===== src/rtl/i2c_target.sv =====
// I2C target (slave) with a fixed 7-bit address: receives write bytes on rx_data/rx_valid
// and serves read bytes from tx_data, requested one byte ahead with tx_req.
module i2c_target #(
    parameter logic [6:0] TARGET_ADDR = 7'h50
) (
    input  logic       clk,
    input  logic       rst_,
    input  logic       scl_in,
    input  logic       sda_in,
    output logic       sda_oe,
    output logic [7:0] rx_data,
    output logic       rx_valid,
    input  logic [7:0] tx_data,
    output logic       tx_req,
    output logic       busy
);

    typedef enum logic [2:0] {
        IDLE,
        ADDR,
        ADDR_ACK,
        WR_DATA,
        WR_ACK,
        RD_DATA,
        RD_ACK,
        WAIT_STOP
    } state_t;

    logic [1:0] r_sclSync;
    logic [1:0] r_sdaSync;
    logic       r_sclPrev;
    logic       r_sdaPrev;

    state_t     r_state;
    logic [2:0] r_bitCnt;
    logic [6:0] r_shift;
    logic       r_rw;
    logic       r_ackPhase;
    logic [7:0] r_txShift;

    logic       w_scl;
    logic       w_sda;
    logic       w_sclRise;
    logic       w_sclFall;
    logic       w_start;
    logic       w_stop;
    logic       w_lastBit;
    logic       w_addrMatch;

    // Synchronizers and edge history reset to 1 so an idle bus shows no edges after reset.
    always_ff @(posedge clk or negedge rst_) begin
        if (!rst_) begin
            r_sclSync <= 2'b11;
            r_sdaSync <= 2'b11;
            r_sclPrev <= 1'b1;
            r_sdaPrev <= 1'b1;
        end else begin
            r_sclSync <= {r_sclSync[0], scl_in};
            r_sdaSync <= {r_sdaSync[0], sda_in};
            r_sclPrev <= r_sclSync[1];
            r_sdaPrev <= r_sdaSync[1];
        end
    end

    assign w_scl       = r_sclSync[1];
    assign w_sda       = r_sdaSync[1];
    assign w_sclRise   = w_scl & ~r_sclPrev;
    assign w_sclFall   = ~w_scl & r_sclPrev;
    assign w_start     = w_scl & r_sclPrev & r_sdaPrev & ~w_sda;
    assign w_stop      = w_scl & r_sclPrev & ~r_sdaPrev & w_sda;
    assign w_lastBit   = (r_bitCnt == 3'd7);
    assign w_addrMatch = (r_shift == TARGET_ADDR);

    // r_ackPhase marks the second half of an ACK slot: set once the ACK bit is being driven
    // (write side) or once the controller's ACK has been seen (read side).
    always_ff @(posedge clk or negedge rst_) begin
        if (!rst_) begin
            r_state    <= IDLE;
            r_bitCnt   <= 3'd0;
            r_shift    <= 7'd0;
            r_rw       <= 1'b0;
            r_ackPhase <= 1'b0;
            r_txShift  <= 8'h00;
            sda_oe     <= 1'b0;
            rx_data    <= 8'h00;
            rx_valid   <= 1'b0;
            tx_req     <= 1'b0;
            busy       <= 1'b0;
        end else begin
            rx_valid <= 1'b0;
            tx_req   <= 1'b0;
            if (w_start) begin
                r_state    <= ADDR;
                r_bitCnt   <= 3'd0;
                r_ackPhase <= 1'b0;
                sda_oe     <= 1'b0;
                busy       <= 1'b1;
            end else if (w_stop) begin
                r_state    <= IDLE;
                r_bitCnt   <= 3'd0;
                r_ackPhase <= 1'b0;
                sda_oe     <= 1'b0;
                busy       <= 1'b0;
            end else begin
                case (r_state)
                    ADDR: begin
                        if (w_sclRise) begin
                            r_shift  <= {r_shift[5:0], w_sda};
                            r_bitCnt <= r_bitCnt + 3'd1;
                            if (w_lastBit) begin
                                r_ackPhase <= 1'b0;
                                r_rw       <= w_sda;
                                r_state    <= w_addrMatch ? ADDR_ACK : WAIT_STOP;
                            end
                        end
                    end
                    ADDR_ACK: begin
                        if (w_sclFall) begin
                            if (!r_ackPhase) begin
                                sda_oe     <= 1'b1;
                                r_ackPhase <= 1'b1;
                            end else if (r_rw) begin
                                r_txShift  <= tx_data;
                                sda_oe     <= ~tx_data[7];
                                r_ackPhase <= 1'b0;
                                r_state    <= RD_DATA;
                            end else begin
                                sda_oe     <= 1'b0;
                                r_ackPhase <= 1'b0;
                                r_state    <= WR_DATA;
                            end
                        end else if (w_sclRise && r_ackPhase && r_rw) begin
                            tx_req <= 1'b1;
                        end
                    end
                    WR_DATA: begin
                        if (w_sclRise) begin
                            r_shift  <= {r_shift[5:0], w_sda};
                            r_bitCnt <= r_bitCnt + 3'd1;
                            if (w_lastBit) begin
                                rx_data    <= {r_shift, w_sda};
                                rx_valid   <= 1'b1;
                                r_ackPhase <= 1'b0;
                                r_state    <= WR_ACK;
                            end
                        end
                    end
                    WR_ACK: begin
                        if (w_sclFall) begin
                            if (!r_ackPhase) begin
                                sda_oe     <= 1'b1;
                                r_ackPhase <= 1'b1;
                            end else begin
                                sda_oe     <= 1'b0;
                                r_ackPhase <= 1'b0;
                                r_state    <= WR_DATA;
                            end
                        end
                    end
                    RD_DATA: begin
                        if (w_sclRise) begin
                            r_bitCnt <= r_bitCnt + 3'd1;
                            if (w_lastBit) begin
                                r_ackPhase <= 1'b0;
                                r_state    <= RD_ACK;
                            end
                        end else if (w_sclFall) begin
                            sda_oe <= ~r_txShift[3'd7 - r_bitCnt];
                        end
                    end
                    RD_ACK: begin
                        if (w_sclFall) begin
                            if (r_ackPhase) begin
                                r_txShift  <= tx_data;
                                sda_oe     <= ~tx_data[7];
                                r_ackPhase <= 1'b0;
                                r_state    <= RD_DATA;
                            end else begin
                                sda_oe <= 1'b0;
                            end
                        end else if (w_sclRise) begin
                            if (!w_sda) begin
                                tx_req     <= 1'b1;
                                r_ackPhase <= 1'b1;
                            end else begin
                                r_state <= WAIT_STOP;
                            end
                        end
                    end
                    default: begin
                        sda_oe <= 1'b0;
                    end
                endcase
            end
        end
    end

endmodule


===== config.mk =====
export PLATFORM = asap7
export DESIGN_NAME = i2c_target
export DESIGN_NICKNAME = d
export VERILOG_FILES = /design/src/rtl/i2c_target.sv
export SDC_FILE = /design/constraint.sdc
export NUM_CORES = 1
export LEC_CHECK = 0
export BUFFER_PORTS_ARGS = -buffer_cell BUFx2_ASAP7_75t_R
export CAP_MARGIN = 15
export CORE_UTILIZATION = 40
export CORNER = TC
export CTS_BUF_LIST = BUFx16f_ASAP7_75t_R
export CTS_CLUSTER_SIZE = 16
export DETAILED_ROUTE_END_ITERATION = 8
export GPL_TIMING_DRIVEN = 0
export RECOVER_POWER = 25
export SETUP_SLACK_MARGIN = 20.0
export SLEW_MARGIN = 40
export SYNTH_ARGS = -nofsm -noshare
export SYNTH_HDL_FRONTEND = slang
export SYNTH_SLANG_ARGS = --single-unit

===== constraint.sdc =====
# times in ps, capacitances in fF
create_clock -name clk -period 800 [get_ports clk]
set_input_delay 120 -clock clk [delete_from_list [all_inputs] [get_ports clk]]
set_output_delay 120 -clock clk [all_outputs]
set_load 3 [all_outputs]

### Word-level counts from Yosys, hierarchy flattened

Cells that the tools add are included.

| word-level totals | value |
|---|---|
| register bits after elaboration | 41 |
| bits in latches | 0 |
| RAM bits | 0 |
| memory bits (read-only) | 0 |
| word-level logic and storage cells | 152 |
| memories | 0 |

| operators by class | value |
|---|---|
| $add $sub $neg | 2 |
| $mul | 0 |
| div/mod/pow operators | 0 |
| order comparisons | 1 |
| equality and inequality tests | 34 |
| shift-type cells | 0 |
| muxes and demuxes | 66 |
| bitwise operators | 15 |
| reductions and logical operators | 19 |

Operators by type and width:

| cell | count |
|---|---|
| two-way mux 3 bit | 22 |
| != test 4 bit (second input constant) | 13 |
| two-way mux 8 bit | 5 |
| two-way mux 1 bit | 33 |
| != test 5 bit (second input constant) | 4 |
| case mux 3 bit (6 select lines) | 1 |
| case mux 8 bit (2 select lines) | 1 |
| AND reduction 14 bit | 1 |
| equality test 3 bit (second input constant) | 4 |
| != test 4 x 1 -> 1 bit (second input constant) | 3 |
| AND reduction 6 bit | 2 |
| != test 2 bit (second input constant) | 5 |
| AND reduction 5 bit | 2 |
| NOT 1 bit | 8 |
| AND reduction 8 bit | 1 |
| nonzero test 8 bit | 1 |
| AND 1 bit | 7 |
| equality test 7 bit (second input constant) | 1 |
| equality test 3 x 2 -> 1 bit (second input constant) | 2 |
| nonzero test 3 bit | 2 |
| case mux 1 bit (5 select lines) | 1 |
| nonzero test 5 bit | 1 |
| less-than comparator 3 x 4 -> 1 bit (second input constant) | 1 |
| AND reduction 4 bit | 1 |
| 12 further kinds | 15 |

### Depth between registers and ports, before layout

Gate-level depths: netlist of the first run.

| logic depth | value |
|---|---|
| depth in word-level cells | 9 |
| gate-level depth with buffers | 7 |
| gate-level depth less buffers | 6 |

### Worst setup path after synthesis of the first run

OpenSTA, ideal clock, no wires.

| timing | value |
|---|---|
| path type | reg2reg |
| from | register r_state[2] |
| to | register r_state[2] |
| library setup time | 21.9 ps |
| arrival time | 239.9 ps |
| required time | 778.1 ps |
| setup slack | 538.1 ps |
| stages on the path, launching flop included | 7 |
| path buffers | 1 |
| period minus slack after synthesis | 261.9 ps |
| cell sequence | DFFASRHQNx1 -> BUFx6f -> XOR2x2 -> AND4x1 -> AOI211x1 -> OAI21x1 -> AO32x1 |

| on the way | value |
|---|---|
| cells in the longest elaborated chain, start to end | 4 |
| elaborated cells between the ends (all ways) | 24 |
| those cells by class | eq/ne: 19; mux: 3; reduce/logical: 2 |

Ends and longest elaborated chain:

| item | RTL line | RTL |
|---|---|---|
| from (decl) | 34 | `state_t r_state;` |
| from (signal assigned) | 113 | `r_state <= w_addrMatch ? ADDR_ACK : WAIT_STOP;` |
| equality test 3 bit (tied with other cells) | 105 | `case (r_state)` |
| case mux 3 bit (6 select lines) | 105 |  |
| two-way mux 3 bit | 98 | `end else if (w_stop) begin` |
| two-way mux 3 bit | 92 | `if (w_start) begin` |

Several ways; a longest one is shown, not always the timed one.
A chain may end at the register's enable or synchronous reset.

### Worst setup path after layout of the first run

| timing | value |
|---|---|
| from | register r_state[0] |
| to | register rx_data[4] |

| on the way | value |
|---|---|
| cells in the longest elaborated chain, start to end | 2 |

Ends and longest elaborated chain:

| item | RTL line | RTL |
|---|---|---|
| equality test 3 x 2 -> 1 bit | 105 |  |
| AND reduction 5 bit (no line) | - |  |
| to (signal assigned) | 141 | `rx_data <= {r_shift, w_sda};` |
| to (decl) | 11 | `output logic [7:0] rx_data,` |

Every way passes these cells.

==> reports/results.tsv, run 1 <==
metric	value	unit
outcome	finished, final reports clean	
rsz0062_at_grt	false	
critical_path_class	flop to flop	
async_flop_share	1.00	
rows	33	
vias_per_cell	5.91	
htree_levels	2	
fillers	465	
gp_congestion	0.586	
period_minus_slack	288	ps
synth_top_area_cell	DFFASRHQNx1	
route.detailed.drc	0	
path_cells	INVx1 -> AND4x2 -> AND5x2 -> BUFx12f -> OA21x2	
die_w	11.0	microns
initial_core_util	0.406	
antenna_left	0	
tns	0	ps
grt_max_degree	42	
gr-total-overflow	0	
clk_latency	40	ps
multi_input_area	14.2	sq um
hold_end	r_sclSync[1]	
max_stage_delay	67	ps
synth_top_flop_cell	DFFASRHQNx1	
wire_per_inst	1.55	microns
seq_area_frac_synth	0.479	
maxSlewViolCount	0	
die_height	11.0	microns
hp-class	flop to flop	
cts_resized	0	
design.die.area	121	sq um
fin_nets	298	
clockRootBuffer	BUFx16f	
postCtsSetupRepairBufs	0	
min_path_cells	1	
drtIter0Drc	61	
crit_slowest_cell	DFFASRHQNx1	
p_per_area	5190	nW/um^2
cp_top_family	simple AND/OR/NAND/NOR gates	
yosys_warnings	1	
finClkSkew	2.42	ps
arrival	310	ps
cp_max_fo	10	
dr.pass1.iters	4	
dp_hpwl	398	microns
crit_buf_inv	2	
portBuffers	23	
maxCapViolCount	0	
r2r-start	r_state[0]	
hold_violations	0	
final-setup-viol-count	0	
numClockSinks	41	
reg2reg_depth	5	
synth.distinct_cells	35	
worst_pin_slew	188	ps
vias	2085	
ir_drop	1.53	mV
yosysMostFrequentCell	DFFASRHQNx1	
antennaDiodeCount	0	
yosys.area.top_type_share	0.479	
grt_pass1_vias	1986	
core_area	79.9	sq um
wirelength	546	microns
holdBufCountCts	0	
fin_area	39.6	sq um
worstSetupEndpointType	flop	
syn_area_per_cell	0.150	sq um
slew_headroom	0.413	
worstHoldStart	r_sclSync[0]	
clock_tree.buffer_depth	2	
register_area	15.5	sq um
fin_util	0.496	
netlist_top_cells_area	DFFASRHQNx1, OA21x2, NAND2x1	
synth.cells.most_frequent	DFFASRHQNx1, NAND2x1, OA21x2	
hold_ws	46.9	ps
r2r_slack	512	ps
r2r_end	rx_data[4]	
fmax	3.47	GHz
critical_path_required	822	ps
ys_ff_latch	41	
cts_tree	done	
period_share	0.360	
drive_gt1_frac	0.341	
track_usage	0.0585	
place_area	37.8	sq um
syn-cell-area	32.4	sq um
synth_cells	216	
grt_pass1_wl	912	microns
synthToLayoutAreaGrowth	22.1	%
cts_made_buffers	5	
p_leak	31.2	nW
ios	24	
start_kind	flop	
clkTransAtPathRegs	11	ps
[worst max-delay path by stage]
| stage | startpoint | endpoint | slack, ps | cells past startpoint |
|---|---|---|---|---|
| detailed placement | r_state[0] | rx_data[4] | 515 | 5 |
| CTS | r_state[0] | rx_data[4] | 513 | 5 |
| floorplan | r_state[2] | r_state[2] | 538 | 6 |
| global route | r_state[0] | rx_data[4] | 504 | 5 |
| finish | r_state[0] | rx_data[4] | 512 | 5 |
| global placement | r_state[0] | rx_data[2] | 515 | 5 |
[routing by layer]
metal,wire [microns],GRT usage,vias up
M1,-,-,820
M2,225,0.131,1177
M3,268,0.114,70
M4,36,0.0205,18
M5,15,0.0209,0
M6,0,0,0
M7,0,0,-
[registers in the layout (all words and copies together), names as in the netlist]
signal,flops
sda_oe,1
r_rw,1
r_bitCnt,3
r_state,3
r_sdaSync,2
r_txShift,8
tx_req,1
busy,1
r_shift,7
r_sdaPrev,1
r_ackPhase,1
rx_valid,1
r_sclPrev,1
rx_data,8
r_sclSync,2
[kinds of logic (layout without fill, tap and decap cells)]
| logic type | count (synthesis) | count (layout) | share of synthesized area |
|---|---|---|---|
| AO/OA/AOI/OAI | 55 | 55 | 0.185 |
| XOR/XNOR | 5 | 5 | 0.0252 |
| buffers and inverters | 36 | 67 | 0.0804 |
| flip-flops | 41 | 41 | 0.479 |
| other | 1 | 41 | 0.00135 |
| AND/OR/NAND/NOR | 78 | 78 | 0.229 |
[power breakdown]
group | switching (mW) | internal [mW] | total, mW
Sequential | 0.0116 | 0.0576 | 0.0692
Clock | 0.0255 | 0.0446 | 0.0701
Combinational | 0.0348 | 0.0315 | 0.0663
[layout make-up]
| class | count | share of cell area |
|---|---|---|
| Sequential cell | 41 | 0.392 |
| Clock buffer | 5 | 0.0405 |
| Tie cell | 41 | 0.0453 |
| Clock inverter | 3 | 0.00552 |
| Buffer | 10 | 0.0335 |
| Multi-Input combinational cell | 138 | 0.360 |
| Tap cell | 66 | 0.0486 |
| Timing Repair Buffer | 23 | 0.0423 |
| Inverter | 26 | 0.0324 |
[cells in the final DEF (no fill, tap or decap), types with 2 or more instances in the layout]
cell         instances
OR4x1                3
BUFx6f               3
AO32x1               3
INVx4                2
AND4x1               3
AOI22x1              2
OA211x2              4
AND4x2               3
AND2x2              14
XNOR2x2              3
TIEHIx1             41
INVx1               24
NAND2x1             28
BUFx16f              5
OAI21x1              3
NOR2x1               7
BUFx12f              2
OA21x2              26
DFFASRHQNx1         41
AO21x1               5
AOI21x1              9
AND3x1               3
OR3x1               11
INVx5                2
BUFx2               28
[through the flow]
| stage | setup slack, ps | power, mW | cells |
|---|---|---|---|
| floorplan | 538 | 0.126 | 256 |
| global placement | 515 | 0.136 | 345 |
| detailed placement | 515 | 0.136 | 345 |
| CTS | 513 | 0.207 | 353 |
| global route | 504 | 0.213 | 353 |
| finish | 512 | 0.206 | 353 |
(Power assumes the default switching activity.)
==> run 2: changes to the inputs <==
clock period = 235 ps   (was 800 ps; I/O delays follow)
==> reports/results.tsv, run 2 (synthesis gave the netlist of run 1 again) <==
metric	value	unit	change
numClockSinks	41		unchanged
fillers	431		-7.3%
worstSetupEndpointType	flop		
outcome	complete, but fails checks		
vias_per_cell	5.94		+0.57%
design.die.area	121	sq um	unchanged
path_cells	BUFx12 -> NOR2x2 -> OR3x1 -> NOR2x1 -> AO21x2 -> OA211x2 -> OA21x2		
drive_gt1_frac	0.459		+0.118
vias	2281		+9.4%
max_stage_delay	57	ps	-10 ps
route.detailed.drc	0		unchanged
core_area	79.9	sq um	unchanged
hp-class	primary input to async pin		
clockRootBuffer	BUFx16f		
slew_headroom	0.762		+0.349
multi_input_area	15.0	sq um	+5.0%
arrival	286	ps	-25 ps
critical_path_class	flop to flop		
rows	33		unchanged
wirelength	593	microns	+8.6%
p_per_area	17300	nW/um^2	+230%
start_kind	flop		
initial_core_util	0.406		unchanged
cts_made_buffers	5		unchanged
portBuffers	23		unchanged
register_area	15.5	sq um	unchanged
wl_m4	48	microns	+33%
clock_tree.buffer_depth	2		unchanged
grt_pass1_vias	2126		+7.0%
cp_top_family	compound AO/OA/AOI/OAI gates		
final_cell_mix	DFFASRHQNx1, TIEHIx1, BUFx2		
htree_levels	2		unchanged
clkTransAtPathRegs	12	ps	about the same
finClkSkew	2.22	ps	-0.195 ps
r2r_end	r_ackPhase		
gr-total-overflow	0		unchanged
hold_violations	0		unchanged
antennaDiodeCount	0		unchanged
ir_drop	4.75	mV	+210%
p_leak	39.8	nW	+27%
worst_pin_slew	76.2	ps	-112 ps
final-setup-viol-count	23		+23
wirelength_m2	236	microns	+4.9%
critical_path_required	259	ps	-564 ps
r2r_slack	-27	ps	-539 ps
cp_max_fo	6		-4
dp_hpwl	422	microns	+6.1%
gp_congestion	0.593		+1.2%
wl_m3	291	microns	+8.6%
drtIter0Drc	34		-44%
grt_pass1_wl	997	microns	+9.3%
reg2reg_depth	7		+2
maxSlewViolCount	0		unchanged
die_w	11.0	microns	unchanged
fin_nets	329		+10%
period_share	1.11		+0.754
antenna_left	0		unchanged
track_usage	0.0637		+0.00520
tns	-322	ps	-322 ps
synthToLayoutAreaGrowth	35.6	%	
violations	negative setup slack		
wire_per_inst	1.54	microns	-0.16%
die_height	11.0	microns	unchanged
dr.pass1.iters	3		-1
r2r-start	r_state[1]		
largestRegisters	r_txShift: 8 flops, rx_data: 8 flops, r_shift: 7 flops		
maxCapViolCount	0		unchanged
ios	24		unchanged
fmax	3.82	GHz	+10%
period_minus_slack	262	ps	-26.3 ps
crit_slowest_cell	DFFASRHQNx1		
cts_tree	done		
clk_latency	41	ps	about the same
p_total	0.761	mW	+270%
post-route-worst-setup-slack	-26.8	ps	-539 ps
grt_max_degree	17		-60%
crit_buf_inv	1		-1
rsz0062_at_grt	true		
crit_path_start	r_state[1]		
## run 2: cell types whose count changed in the layout (fill, tap and decap cells not counted), sizes merged
cell	change
BUF	+31
## run 2: power breakdown
part / internal [mW] / total (mW) / leakage, nW / switching, mW
Clock: 0.153 / 0.245 / 2.86 / 0.0913
Sequential: 0.196 / 0.237 / 6.55 / 0.0411
Combinational: 0.147 / 0.279 / 30.4 / 0.132
## run 2: worst max-delay path by stage
stage	to	slack, ps	depth (start not counted)
after floorplan	r_state[2]	-24	6
after global placement	r_state[1]	-40	6
after detailed placement	r_state[1]	-38	6
after CTS	r_state[1]	-34	6
after global routing	r_state[2]	-32	7
final	r_ackPhase	-27	7
## run 2: final cells by class
class	count	area share
Multi-Input combinational cell	138	0.340
Tie cell	41	0.0408
Clock buffer	5	0.0364
Clock inverter	3	0.00596
Timing Repair Buffer	54	0.111
Buffer	10	0.0378
Tap cell	66	0.0437
Inverter	26	0.0315
Sequential cell	41	0.353
## run 2: what timing repair did
action / CTS / global route
hold buffers: 3 / 0
setup buffers: 13 / 11
pin swaps: 10 / 12
endpoints found under the hold margin: 5 / 0
endpoints found under the setup margin: 32 / 28
resized for setup: 9 / 19
cloned: 1 / 1
## run 2: metrics by stage
stage          instances  instance area, sq um   util  worst slack, ps  hold slack [ps]
2_1_floorplan        256                  34.4      -            -24.3             8.58
3_3_place_gp         345                  38.0  0.475            -39.9             40.7
3_5_place_dp         347                  38.4  0.481            -38.3             40.7
4_1_cts              372                  42.2  0.528            -34.4             12.8
5_1_grt              384                  44.0  0.551            -32.5             12.4
6_report             384                  44.0  0.551            -26.8             13.0
## run 2: layer usage
layer	track usage	part of all wire
M7	0	0
M3	0.124	0.49
M2	0.146	0.40
M4	0.0195	0.081
M6	0	0
M5	0.0209	0.027
==> run 3: changes to the inputs <==
BUFFER_PORTS_ARGS = not set   (was -buffer_cell BUFx2_ASAP7_75t_R)
DONT_BUFFER_PORTS = 1   (was not set)
TNS_END_PERCENT = 30   (was not set)
==> reports/results.tsv, run 3 (synthesis gave the netlist of run 1 again) <==
metric	value	unit	change
vias_per_cell	6.14		+3.3%
path_cells	BUFx6f -> XOR2x2 -> BUFx3 -> NAND2x1 -> OA211x2 -> OA211x2 -> OA21x2		
fin_cells	354		-7.8%
rsz0062_at_grt	true		
track_usage	0.0586		-0.00510
portBuffers	0		-100%
r2r_slack	-42	ps	-15 ps
wl_m3	286	microns	-1.7%
dp_hpwl	386	microns	-8.7%
crit_slowest_cell	DFFASRHQNx1		
p_leak	33.8	nW	-15%
cp_max_fo	5		-1
cts_made_buffers	5		unchanged
ios	24		unchanged
route.detailed.drc	0		unchanged
hp-class	primary input to flop		
r2r_end	r_ackPhase		
hold_end	r_txShift[2]		
gp_congestion	0.576		-2.9%
critical_path_class	flop to flop		
final_cell_mix	DFFASRHQNx1, TIEHIx1, NAND2x1		
wirelength_m2	231	microns	-2.1%
grt_max_degree	42		+25
hold_violations	0		unchanged
wire_per_inst	1.64	microns	+6.5%
max_stage_delay	82	ps	+25 ps
largestRegisters	r_txShift: 8 flops, rx_data: 8 flops, r_shift: 7 flops		
design.die.area	121	sq um	unchanged
die_w	11.0	microns	unchanged
drtIter0Drc	35		+2.9%
worstHoldStart	tx_data[2]		
grt_pass1_wl	917	microns	-8.0%
outcome	complete, but fails checks		
r2r-start	r_state[2]		
fin_nets	300		-8.8%
rows	33		unchanged
cp_top_family	compound AO/OA/AOI/OAI gates		
critical_path_required	269	ps	+10 ps
numClockSinks	41		unchanged
finClkSkew	2.54	ps	+0.319 ps
reg2reg_depth	7		unchanged
antenna_left	0		unchanged
hold_ws	1.60	ps	-11.3 ps
p_total	0.724	mW	-4.8%
maxSlewViolCount	0		unchanged
arrival	310	ps	+25 ps
die_height	11.0	microns	unchanged
maxCapViolCount	0		unchanged
period_share	1.18		+0.0630
place_inst	322		-7.2%
cpMostUsedCell	OA211x2		
min_path_cells	1		
clock_tree.buffer_depth	2		unchanged
violations	negative setup slack		
post-route-worst-setup-slack	-41.6	ps	-14.8 ps
period_minus_slack	277	ps	+14.8 ps
core_area	79.9	sq um	unchanged
crit_buf_inv	2		+1
clockRootBuffer	BUFx16f		
grt_pass1_vias	1957		-7.9%
wirelength	582	microns	-1.9%
drive_gt1_frac	0.372		-0.0876
gr-total-overflow	0		unchanged
antennaDiodeCount	0		unchanged
final-setup-viol-count	25		+8.7%
vias	2172		-4.8%
synthToLayoutAreaGrowth	24.9	%	
cts_tree	done		
worstSetupEndpointType	flop		
clk_latency	41	ps	about the same
clkTransAtPathRegs	11	ps	about the same
initial_core_util	0.406		unchanged
ir_drop	4.90	mV	+3.1%
dr.pass1.iters	4		+1
wl_m4	47	microns	-2.1%
slew_headroom	0.728		-0.0339
worst_pin_slew	87.1	ps	+10.9 ps
htree_levels	2		unchanged
start_kind	flop		
fmax	3.61	GHz	-5.4%
p_per_area	17900	nW/um^2	+3.4%
[run 3: worst register-to-register path, stage delays in order, from the launching register on]
cell and delay (ps):
DFFASRHQNx1 82, BUFx6f 33, XOR2x2 37, BUFx3 19, NAND2x1 8, OA211x2 35, OA211x2 32, OA21x2 24
[run 3: metal layers]
metal | part of all wire | vias up | track usage
M1 | - | 823 | -
M2 | 0.40 | 1213 | 0.135
M3 | 0.49 | 111 | 0.113
M4 | 0.081 | 25 | 0.0218
M5 | 0.026 | 0 | 0.0175
M6 | 0 | 0 | 0
M7 | 0 | - | 0
[run 3: layout make-up]
type / instances / area, sq um
buffer: 10 / 1.52
tap: 66 / 1.92
sequential: 41 / 15.5
multi-input combinational: 138 / 14.4
timing repair buffer: 25 / 2.25
fill: 416 / 39.3
inverter: 26 / 1.33
clock buffer: 5 / 1.60
tie: 41 / 1.79
clock inverter: 2 / 0.146
[run 3: where the power goes]
| group | internal [mW] | switching [mW] | total [mW] |
|---|---|---|---|
| Sequential | 0.196 | 0.0392 | 0.235 |
| Clock | 0.150 | 0.0835 | 0.233 |
| Combinational | 0.129 | 0.127 | 0.255 |
| Total | 0.475 | 0.249 | 0.724 |
[run 3: how the worst max path moves through the flow]
stage,start,end,slack [ps],cells after the start
CTS,r_state[2],r_state[1],-34,6
global route,r_state[2],r_state[1],-44,6
global placement,r_state[0],rx_data[3],-41,5
floorplan,r_state[2],r_state[2],-24,6
finish,r_state[2],r_ackPhase,-42,7
detailed placement,r_state[2],r_state[1],-40,6
[run 3: timing repair]
item / CTS / global route
setup buffers: 11 / 6
hold buffers: 5 / 1
endpoints found under the setup margin: 32 / 29
gates cloned: 0 / 0
pin swaps: 6 / 9
gates resized for setup: 10 / 5
endpoints found under the hold margin: 43 / 5
[run 3: per-stage QoR]
step | util | instance area [sq um] | worst slack (ps) | TNS (ps)
global placement | 0.452 | 36.1 | -41.0 | -841
global route | 0.507 | 40.5 | -44.1 | -525
finish | 0.507 | 40.5 | -41.6 | -430
detailed placement | 0.452 | 36.1 | -40.0 | -805
floorplan | - | 34.2 | -24.3 | -362
CTS | 0.495 | 39.5 | -34.0 | -195
